[src/rtl/instr_mem_ctrl.sv]
// Instruction memory access controller: round-robin fetch/loader arbiter
// driving the shared fetch_en/pc/instruction port, with a turnaround after writes.
module instr_mem_ctrl #(
    parameter int AW = 6,
    parameter int DW = 30
) (
    input  logic          clk,
    input  logic          rst_n,
    input  logic          f_req,
    input  logic [AW-1:0] f_addr,
    output logic          f_gnt,
    output logic          f_rvalid,
    output logic [DW-1:0] f_rdata,
    input  logic          l_req,
    input  logic [AW-1:0] l_addr,
    input  logic [DW-1:0] l_wdata,
    output logic          l_gnt,
    output logic          mem_fetch_en,
    output logic [AW-1:0] mem_pc,
    output logic [DW-1:0] mem_wdata,
    output logic          mem_wdata_oe,
    input  logic [DW-1:0] mem_rdata,
    output logic          busy
);

    typedef enum logic [1:0] {
        IDLE,
        RD,
        WR,
        TURN
    } state_t;

    state_t        state_q, state_d;
    logic          last_ld_q;
    logic          arb_en;
    logic [AW-1:0] pc_q;
    logic [DW-1:0] wdata_q;
    logic          fetch_en_q;
    logic          oe_q;
    logic          rvalid_q;
    logic          busy_q;

    // last_ld_q set means the loader won most recently, so fetch wins a tie
    assign arb_en = (state_q != WR);
    assign f_gnt  = arb_en & f_req & (~l_req | last_ld_q);
    assign l_gnt  = arb_en & l_req & (~f_req | ~last_ld_q);

    always_comb begin
        state_d = IDLE;
        unique case (1'b1)
            (state_q == WR): state_d = TURN;
            f_gnt:           state_d = RD;
            l_gnt:           state_d = WR;
            default:         state_d = IDLE;
        endcase
    end

    always_ff @(posedge clk) begin
        if (!rst_n) begin
            state_q    <= IDLE;
            last_ld_q  <= 1'b1;
            pc_q       <= '0;
            wdata_q    <= '0;
            fetch_en_q <= 1'b1;
            oe_q       <= 1'b0;
            rvalid_q   <= 1'b0;
            busy_q     <= 1'b0;
        end else begin
            state_q    <= state_d;
            fetch_en_q <= (state_d != WR);
            oe_q       <= (state_d == WR);
            busy_q     <= (state_d != IDLE);
            rvalid_q   <= (state_q == RD);
            if (f_gnt) begin
                pc_q      <= f_addr;
                last_ld_q <= 1'b0;
            end
            if (l_gnt) begin
                pc_q      <= l_addr;
                wdata_q   <= l_wdata;
                last_ld_q <= 1'b1;
            end
        end
    end

    assign mem_fetch_en = fetch_en_q;
    assign mem_wdata_oe = oe_q;
    assign mem_pc       = pc_q;
    assign mem_wdata    = wdata_q;
    assign f_rvalid     = rvalid_q;
    assign f_rdata      = mem_rdata;
    assign busy         = busy_q;

endmodule

[config.mk]
export PLATFORM = ihp-sg13g2
export DESIGN_NAME = instr_mem_ctrl
export DESIGN_NICKNAME = d
export VERILOG_FILES = /design/src/rtl/instr_mem_ctrl.sv
export SDC_FILE = /design/constraint.sdc
export NUM_CORES = 1
export LEC_CHECK = 0
export BUFFER_PORTS_ARGS = -buffer_cell sg13g2_buf_2
export CELL_PAD_IN_SITES_DETAIL_PLACEMENT = 0
export CELL_PAD_IN_SITES_GLOBAL_PLACEMENT = 1
export CORE_MARGIN = 22
export CORE_UTILIZATION = 32
export CTS_CLUSTER_SIZE = 5
export DETAILED_ROUTE_END_ITERATION = 16
export GPL_TIMING_DRIVEN = 0
export PLACE_DENSITY = 0.81
export SETUP_SLACK_MARGIN = 0.1
export SYNTH_ARGS = -nofsm -noshare
export SYNTH_HDL_FRONTEND = slang
export SYNTH_SLANG_ARGS = --single-unit
[constraint.sdc]
create_clock -name clk -period 1 [get_ports clk]
set_input_delay 0.05 -clock clk [delete_from_list [all_inputs] [get_ports clk]]
set_output_delay 0.05 -clock clk [all_outputs]
set_load 0.02 [all_outputs]
# Word-level counts from Yosys, hierarchy flattened
# Cells that the tools add are included.
# totals
latchBits	0
mem_bits_rw	0
n_memories	0
rom_bits	0
register_bits	43
wordCells	29
output_inout_bits	72
# classes
eq_ne	5
n_mux	3
multipliers	0
n_div	0
n_lt_le_gt_ge	0
n_shift	0
bitwise_logic	10
n_addsub	0
reduce_logical	3
# op_table
op	count
6-bit two-way mux	2
2-bit one-hot mux with 3 select lines	1
1-bit AND	4
2-bit equality test (second input constant)	2
2-bit inequality test (second input constant)	2
1-bit NOT	4
2-bit nonzero test	2
2-bit by 1-bit equality test with 1-bit output (second input constant)	1
1-bit OR	2
2-bit OR reduction	1

# Depth between registers and ports, before layout
# Gate-level depths: netlist of run 1.
# logic_depth
ltp_word	5
depth_mapped	6
depth_no_buf	4

# Worst setup path before layout of run 1
# Ideal clock, no wire load.
# synth_timing
path_kind	register -> register
from	register state_q[0]
to	register wdata_q[0] (netlist: mem_wdata[0])
setup_slack_ns	0.184
t_arrival_ns	0.690
n_path_buf	2
setup_time_ns	0.126
path_stages_with_launch	7
path_cell_list	dfrbpq_1 > nand2b_2 > and4_1 > buf_8 > buf_8 > nand2_1 > o21ai_1
# synth_between
elab_chain_cells	3
# synth_rtl
item	line	source
from (decl)	33	state_t state_q, state_d;
from (signal assigned)	69	state_q <= state_d;
2-bit inequality test	44	assign arb_en = (state_q != WR);
1-bit AND (2 in a row)	46	assign l_gnt = arb_en & l_req & (~f_req | ~last_ld_q);
to (signal assigned)	80	wdata_q <= l_wdata;
to (decl)	37	logic [DW-1:0] wdata_q;
# No other way between the ends.
# A chain may end at the register's enable or synchronous reset.

# Worst setup path in the final report of run 1
# layout_timing
from	register last_ld_q
to	register wdata_q[13] (netlist: mem_wdata[13])
# layout_between
elab_chain_cells	3
# layout_rtl
item	line	source
from (decl)	34	logic last_ld_q;
from (signal assigned)	61	last_ld_q <= 1'b1;
from (signal assigned)	76	last_ld_q <= 1'b0;
from (signal assigned)	81	last_ld_q <= 1'b1;
1-bit NOT	46	
1-bit OR	46	
1-bit AND	46	
# No other way between the ends.

==> impl_metrics.ini, run 1 <==
[routing]
dr_total_vias = 1988
firstDrtPassIters = 4
viasPerCell = 4.312
avgRoutedWirePerCell_um = 23.02
drc = 0
detail-route-antenna-nets = 0
initialDrtViolationCount = 74
wirelength_mm = 10.61

[pwr]
combPwrFrac_pct = 19.3
pwr-share-seq_pct = 62.0
p_sw_share_pct = 19.73
leakage_nw = 332.3
p_sw_w = 0.0007938
power.internal_w = 0.003230
clkPwrFrac_pct = 18.7
vdd_drop_max_mv = 10.73
p_per_area_nw_per_um2 = 636.0

[place]
gp_congestion = 0.5870
dpl_worst_slack_ps = -227.4
dpl_cell_area_um2 = 5015
hpwlAfterDp_mm = 8.046
port_buffers = 116

[cts]
tritoncts = built
clockBufferDepth = 2
clkLatencyLatePin_ps = 230
cts_sinks = 43
cts_made_buffers = 9
ctsRootBufferMaster = buf_4
clk_pin_slew_ps = 50
htree_levels = 3

[grt]
grt_pass1_vias = 2119
grt_pass1_wl_mm = 15.10
grt_overflow_total = 0
antenna_found_initial = 0
grt_max_degree = 9
grtUsageTotal_pct = 6.323

[sta]
clock_skew_ps = 4.146
final-setup-viol-count = 1
drv_fanout = 0
min_period_ps = 1010
setup_ws_ps = -9.773
worst_pin_slew_ps = 180.7
slew_viol_final = 0
setup_tns_ps = -9.773
slew_headroom_pct = 92.79
hold_viol_final = 0
post-route-period-util_pct = 101.0
max_freq_ghz = 0.9903
whs_ps = 12.29
rsz0062_at_grt = yes

[floorplan]
die_w_um = 150.1
dieArea_um2 = 22520
tap_cells = 0
fp.dieH_um = 150.1
io_pins = 148
initial_core_util_pct = 33.40
rows = 27
coreArea_um2 = 10780

[logic_synthesis]
yosys_warnings = 1
seq_area_frac_synth_pct = 58.52
synth_seq_cells = 43
ys_types = 19
synthCells = 222
syn-mean-instance-area_um2 = 16.22
synth_area_um2 = 3600

[run]
drv_cap = 0

[layout]
drive_gt1_share_pct = 37.09
stdcell_area_um2 = 6327
num_antenna_cells = 0
fin_nets = 534
area_growth_pct = 75.76
fillCellCount = 577

[worst_setup_path]
end_kind = flip-flop
worstPathArrival_ps = 1110
crit_chain = nand2_2 -> nand2_2 -> buf_4 -> buf_8 -> o21ai_1 -> buf_4 -> buf_16 -> buf_16 -> o21ai_1
worstSetupPathType = flip-flop to flip-flop
cpPeakStageDelay_ps = 200
crit_fanout = 8
cp.buffers_inverters = 5
cp_slowest_cell = dfrbpq_2
critical-path-top-delay-family = buffers and inverters
critPathLaunchType = flip-flop
reg2reg_slack_ps = -10
required_ps = 1100

[worst_hold_path]
hp-class = primary input to flip-flop

[outcome]
violations = setup timing
status = finished with violations
[layout by cell type, fill, tap and decap left out, types with 2 or more instances in the layout]
cell type | synthesis | final
dfrbpq_2 | 0 | 3
buf_4 | 1 | 11
dlygate4sd3_1 | 0 | 37
o21ai_1 | 38 | 38
buf_16 | 0 | 4
nor2_1 | 4 | 2
nor2_2 | 0 | 2
a21oi_1 | 15 | 9
a21oi_2 | 0 | 6
nand2_2 | 2 | 6
nand2_1 | 37 | 33
buf_1 | 31 | 44
dfrbpq_1 | 43 | 40
buf_2 | 2 | 120
inv_1 | 34 | 39
tiehi | 1 | 43
buf_8 | 7 | 17
[worst paths after layout]
path,start,to,depth (start not counted)
max reg2reg,last_ld_q,mem_wdata[13],9
min reg2reg,state_q[1],f_rvalid,1
min,l_addr[3],mem_pc[3],3
max,last_ld_q,mem_wdata[13],9
[cell usage after synthesis]
cell | instances | area, um2
a21o_1 | 1 | 12.70
a21oi_1 | 15 | 136.1
and2_1 | 1 | 9.072
and4_1 | 1 | 14.52
buf_1 | 31 | 225.0
buf_2 | 2 | 18.14
buf_4 | 1 | 14.52
buf_8 | 7 | 165.1
dfrbpq_1 | 43 | 2107
inv_1 | 34 | 185.1
nand2_1 | 37 | 268.5
nand2_2 | 2 | 21.77
nand2b_2 | 1 | 14.52
nor2_1 | 4 | 29.03
nor2b_1 | 1 | 9.072
nor3_1 | 1 | 9.072
o21ai_1 | 38 | 344.7
or2_1 | 1 | 9.072
tiehi | 1 | 7.258
[per-stage QoR]
step	std cells	total power (W)	utilization, %
finish	461	0.004024	58.70
global route	461	0.004183	58.70
CTS	457	0.003981	56.62
detailed placement	388	0.003064	46.53
global placement	380	0.003048	45.99
floorplan	264	0.002815	-
[flip-flops by register name, indices dropped and copies added (netlist names)]
register      flops
mem_pc            6
last_ld_q         1
mem_fetch_en      1
f_rvalid          1
mem_wdata        30
state_q           2
busy              1
mem_wdata_oe      1
[routing by layer]
metal | vias to the layer above | GRT usage, % | wire length, um
Metal1 | 1128 | - | -
Metal5 | - | 0 | 0
Metal2 | 841 | 15.72 | 5721
Metal3 | 19 | 10.24 | 4819
Metal4 | 0 | 0 | 73
[power groups by stage]
stage	Sequential [W]	Clock, W	Combinational, W
after floorplan	0.00257	0	0.000240
after global placement	0.00252	0	0.000532
after detailed placement	0.00252	0	0.000544
after CTS	0.00249	0.000777	0.000712
after global routing	0.00250	0.000847	0.000837
final	0.00249	0.000751	0.000779
[logic make-up (layout without fill, tap and decap cells)]
group | after synthesis | after routing | synth area share [%]
buffers and inverters | 75 | 272 | 16.89
AOI/OAI and AO/OA | 54 | 54 | 13.71
and+or+nand+nor | 49 | 49 | 10.69
DFF | 43 | 43 | 58.52
other | 1 | 43 | 0.2016
[area by class of cell]
class	instances	area, um2	share of cell area, %
Tie cell	43	312.1	4.933
Sequential cell	43	2112	33.38
Clock inverter	5	27.22	0.4302
Clock buffer	9	130.6	2.065
Inverter	34	185.1	2.925
Multi-Input combinational cell	103	936.2	14.80
Buffer	41	460.9	7.284
Timing Repair Buffer	183	2163	34.18
[timing repair]
item / 4_1_cts / 5_1_grt
gates cloned: 0 / 0
hold endpoints to repair: 36 / 0
endpoints found under the setup margin: 37 / 38
setup buffers: 18 / 4
gates resized for setup: 30 / 26
hold buffers: 37 / 0
pin swaps: 4 / 10
[worst min-delay path: stages]
cell,delay [ps]
buf_2,60
a21oi_2,50
a21oi_1,50
Note: power is estimated with default switching activity, not from simulation.
==> run 2, diff against run 1 <==
- CORE_UTILIZATION: 32 -> 34
- PLACE_DENSITY: 0.81 -> 0.93
- clock period: 1 -> 1.3 ns (I/O delays scaled with it)
==> impl_metrics.ini, run 2 (same netlist as run 1, synthesis figures left out) <==
[routing]
detail-route-antenna-nets = 0
wirelength_mm = 9.860
firstDrtPassIters = 4
avgRoutedWirePerCell_um = 22.61
viasPerCell = 4.273
drc = 0
dr_total_vias = 1863
initialDrtViolationCount = 85

[layout]
fin_nets = 509
layout_common_cells = 124 x buf_2, 43 x dfrbpq_1, 43 x tiehi
largest_reg_flops = 30
drive_gt1_share_pct = 33.03
layout_commonest_cell = buf_2
area_growth_pct = 59.43
num_antenna_cells = 0
fillCellCount = 624

[grt]
antenna_found_initial = 0
metal4_usage_pct = 0
grt_overflow_total = 0
globalRoute.busiestLayer = Metal2
use_metal2_pct = 17.69
grt_max_degree = 9
use_metal3_pct = 8.754
grt_pass1_vias = 2051
grtUsageTotal_pct = 6.330
grt_pass1_wl_mm = 14.57

[floorplan]
fp.dieH_um = 146.9
tap_cells = 0
rows = 27
io_pins = 148
die_w_um = 146.9
dieArea_um2 = 21580
coreArea_um2 = 10480
initial_core_util_pct = 34.34

[sta]
setup_tns_ps = 0
worst_pin_slew_ps = 263.8
slew_headroom_pct = 89.48
slew_viol_final = 0
post-route-period-util_pct = 84.74
setup_ws_ps = 198.4
clock_skew_ps = 4.620
final-setup-viol-count = 0
rsz0062_at_grt = yes
max_freq_ghz = 0.9078
hold_viol_final = 0
min_period_ps = 1102
whs_ps = 8.815
drv_fanout = 0

[pwr]
power.internal_w = 0.002394
power_w = 0.002965
p_sw_w = 0.0005698
leakage_nw = 331.2
p_per_area_nw_per_um2 = 516.6
clkPwrFrac_pct = 19.2
combPwrFrac_pct = 16.2
p_sw_share_pct = 19.22
vdd_drop_max_mv = 7.741
pwr-share-seq_pct = 64.6

[place]
port_buffers = 116
hpwlAfterDp_mm = 7.992
dpl_worst_slack_ps = 84.34
gp_congestion = 0.5675

[worst_setup_path]
required_ps = 1400
reg2reg_slack_ps = 200
worstSetupPathType = flip-flop to flip-flop
crit_fanout = 8
worstPathArrival_ps = 1200
critPathLaunchType = flip-flop
end_kind = flip-flop

[outcome]
status = finished clean

[cts]
cts_sinks = 43
clk_pin_slew_ps = 50
clockBufferDepth = 2
ctsRootBufferMaster = buf_4
tritoncts = built
clkLatencyLatePin_ps = 230
cts_made_buffers = 9
htree_levels = 3
cts_setup_buffers = 0

[worst_hold_path]
hp-class = primary input to flip-flop

[run]
drv_cap = 0
run 2: cell count changes in the layout (fill, tap and decap cells not counted), moves of 3 or more:
cell           before  now
a21oi_2             6    0
dlygate4sd3_1      37   34
buf_1              44   33
buf_8              17    7
dfrbpq_2            3    0
a21oi_1             9   15
dfrbpq_1           40   43
nand2_2             6    2
buf_2             120  124
buf_16              4    0
nand2_1            33   37
run 2: through the flow:
stage / util (%) / cells / cell area [um2]
final: 54.74 / 436 / 5739
after global routing: 54.74 / 436 / 5739
after CTS: 54.38 / 434 / 5701
after detailed placement: 47.84 / 388 / 5015
after global placement: 47.28 / 380 / 4957
after floorplan: - / 264 / 3905
run 2: repair_timing:
| item | CTS | global route |
|---|---|---|
| endpoints found under the setup margin | 17 | 25 |
| hold buffers | 32 | 2 |
| hold endpoints to repair | 31 | 2 |
| resized for setup | 3 | 3 |
run 2: final timing paths:
path / startpoint / depth (start not counted) / end
worst max-delay path: state_q[0] / 7 / mem_wdata[13]
worst min-delay path: f_addr[1] / 3 / mem_pc[1]
worst max register to register: state_q[0] / 7 / mem_wdata[13]
worst min register to register: state_q[1] / 1 / f_rvalid
run 2: power groups by stage:
stage                     logic, W  registers [W]  clock network, W
after global placement    0.000407        0.00194                 0
final                     0.000480        0.00191          0.000570
after CTS                 0.000481        0.00191          0.000598
after floorplan           0.000185        0.00198                 0
after global routing      0.000526        0.00192          0.000646
after detailed placement  0.000419        0.00194                 0
run 2: layout make-up:
type | count | area [um2] | share of cell area [%]
Clock buffer | 9 | 130.6 | 2.276
Multi-Input combinational cell | 103 | 878.2 | 15.30
Inverter | 34 | 185.1 | 3.225
Timing Repair Buffer | 158 | 1677 | 29.21
Sequential cell | 43 | 2107 | 36.71
Buffer | 41 | 422.8 | 7.366
Clock inverter | 5 | 27.22 | 0.4742
Tie cell | 43 | 312.1 | 5.438
run 2: metal layers:
layer   wire, um  vias to the layer above
Metal1         -                     1072
Metal2      6098                      779
Metal5         0                        -
Metal3      3693                       12
Metal4        68                        0
run 2: critical path, stage by stage, from the launching register on:
cell      delay (ps)
dfrbpq_1         200
nand2b_2         120
and4_1           180
buf_8             90
buf_8             70
buf_1            150
nand2_1          100
o21ai_1           50
==> run 3, diff against run 2 <==
- CORE_UTILIZATION: 34 -> 29
- PLACE_DENSITY: 0.93 -> 0.85
- clock period: 1.3 -> 0.9 ns (I/O delays scaled with it)
==> impl_metrics.ini, run 3 (same netlist as run 1, synthesis figures left out) <==
[outcome]
status = finished with violations
violations = setup timing

[sta]
final-setup-viol-count = 30
setup_ws_ps = -110.4
clock_skew_ps = 4.943
slew_viol_final = 0
min_period_ps = 1010
slew_headroom_pct = 93.58
max_freq_ghz = 0.9897
setup_tns_ps = -1202
post-route-period-util_pct = 112.3
rsz0062_at_grt = yes
hold_viol_final = 0
drv_fanout = 0
worst_pin_slew_ps = 161.0

[grt]
grt_max_degree = 9
grtUsageTotal_pct = 6.255
antenna_found_initial = 0
grt_overflow_total = 0
grt_pass1_vias = 2241
grt_pass1_wl_mm = 16.11

[cts]
ctsRootBufferMaster = buf_4
cts_sinks = 43
tritoncts = built
htree_levels = 3
clockBufferDepth = 2
clkLatencyLatePin_ps = 230
clk_pin_slew_ps = 50
cts_made_buffers = 9

[place]
hpwlAfterDp_mm = 8.320
port_buffers = 116
gp_congestion = 0.5928

[worst_setup_path]
worstSetupPathType = flip-flop to flip-flop
worstPathArrival_ps = 1130
end_kind = flip-flop
crit_fanout = 2
required_ps = 1010
critPathLaunchType = flip-flop

[floorplan]
die_w_um = 155.4
io_pins = 148
initial_core_util_pct = 29.62
tap_cells = 0
coreArea_um2 = 12150
dieArea_um2 = 24150
rows = 29
fp.dieH_um = 155.4

[routing]
detail-route-antenna-nets = 0
avgRoutedWirePerCell_um = 23.86
firstDrtPassIters = 4
wirelength_mm = 11.14
initialDrtViolationCount = 81
viasPerCell = 4.407
dr_total_vias = 2058
drc = 0

[layout]
layout_common_cells = 121 x buf_2, 43 x buf_1, 43 x tiehi
regArea_um2 = 2112
area_growth_pct = 82.11
multi_input_area_um2 = 1005
largest_reg_flops = 30
drive_gt1_share_pct = 40.47
num_antenna_cells = 0
fin_nets = 540
final_core_util_pct = 53.93
layout_commonest_cell = buf_2
fillCellCount = 677

[pwr]
p_sw_w = 0.0008974
combPwrFrac_pct = 20.4
p_sw_share_pct = 19.86
clkPwrFrac_pct = 18.3
p_per_area_nw_per_um2 = 689.4
leakage_nw = 408.3
power.internal_w = 0.003622
power_w = 0.004520
pwr-share-seq_pct = 61.3
vdd_drop_max_mv = 23.78

[worst_hold_path]
hp-class = primary input to flip-flop

[run]
drv_cap = 0
[run 3: changes by cell type in the layout (fill, tap and decap cells not counted), sizes merged]
cell	delta
dlygate4sd3	+8
buf	+23
[run 3: stage by stage]
step | hold slack [ps] | cell area, um2 | setup WS, ps | cells
6_report | 45.51 | 6555 | -110.4 | 467
5_1_grt | 23.44 | 6555 | -153.7 | 467
4_1_cts | 0.1519 | 6222 | -55.80 | 459
3_5_place_dp | 208.3 | 5015 | -305.0 | 388
3_3_place_gp | 204.6 | 4957 | -23.55 | 380
2_1_floorplan | 140.6 | 3905 | 102.1 | 264
[run 3: power by group through the flow]
stage | clock network, W | registers [W] | logic [W]
after floorplan | 0 | 0.00286 | 0.000267
after global placement | 0 | 0.00280 | 0.000592
after detailed placement | 0 | 0.00280 | 0.000608
after CTS | 0.000878 | 0.00277 | 0.000828
after global routing | 0.000946 | 0.00278 | 0.000992
final | 0.000826 | 0.00277 | 0.000923
[run 3: area by class of cell]
class,count,share of cell area (%)
Multi-Input combinational cell,103,15.33
Buffer,41,6.919
Inverter,34,2.823
Clock inverter,5,0.4152
Tie cell,43,4.761
Timing Repair Buffer,189,35.54
Sequential cell,43,32.22
Clock buffer,9,1.993
[run 3: worst max-delay path, cell delays in order, from the launching register on]
cell and delay (ps):
dfrbpq_2 190, nand2_2 60, nand2_2 50, buf_1 70, buf_1 70, buf_1 70
buf_2 70, buf_2 70, buf_2 70, buf_2 70, nand2_2 40, a21oi_2 50
[run 3: per-layer routing]
layer   global-route usage (%)  vias to the layer above  wire length, um
Metal5                       0                        -                0
Metal4                       0                        0              132
Metal3                   9.109                       26             4359
Metal2                   16.87                      893             6651
Metal1                       -                     1139                -
[run 3: final timing paths]
path	startpoint	end	slack (ps)	depth (start not counted)
worst max-delay path	last_ld_q	mem_pc[5]	-110	11
worst max register to register	last_ld_q	mem_pc[5]	-110	11
worst min-delay path	l_addr[5]	mem_pc[5]	50	3
worst min register to register	state_q[1]	f_rvalid	270	1
[run 3: timing repair]
action	4_1_cts	5_1_grt
gates cloned	0	0
pin swaps	7	10
hold endpoints to repair	36	2
gates resized for setup	39	39
hold buffers	40	2
setup buffers	17	6
endpoints found under the setup margin	39	40
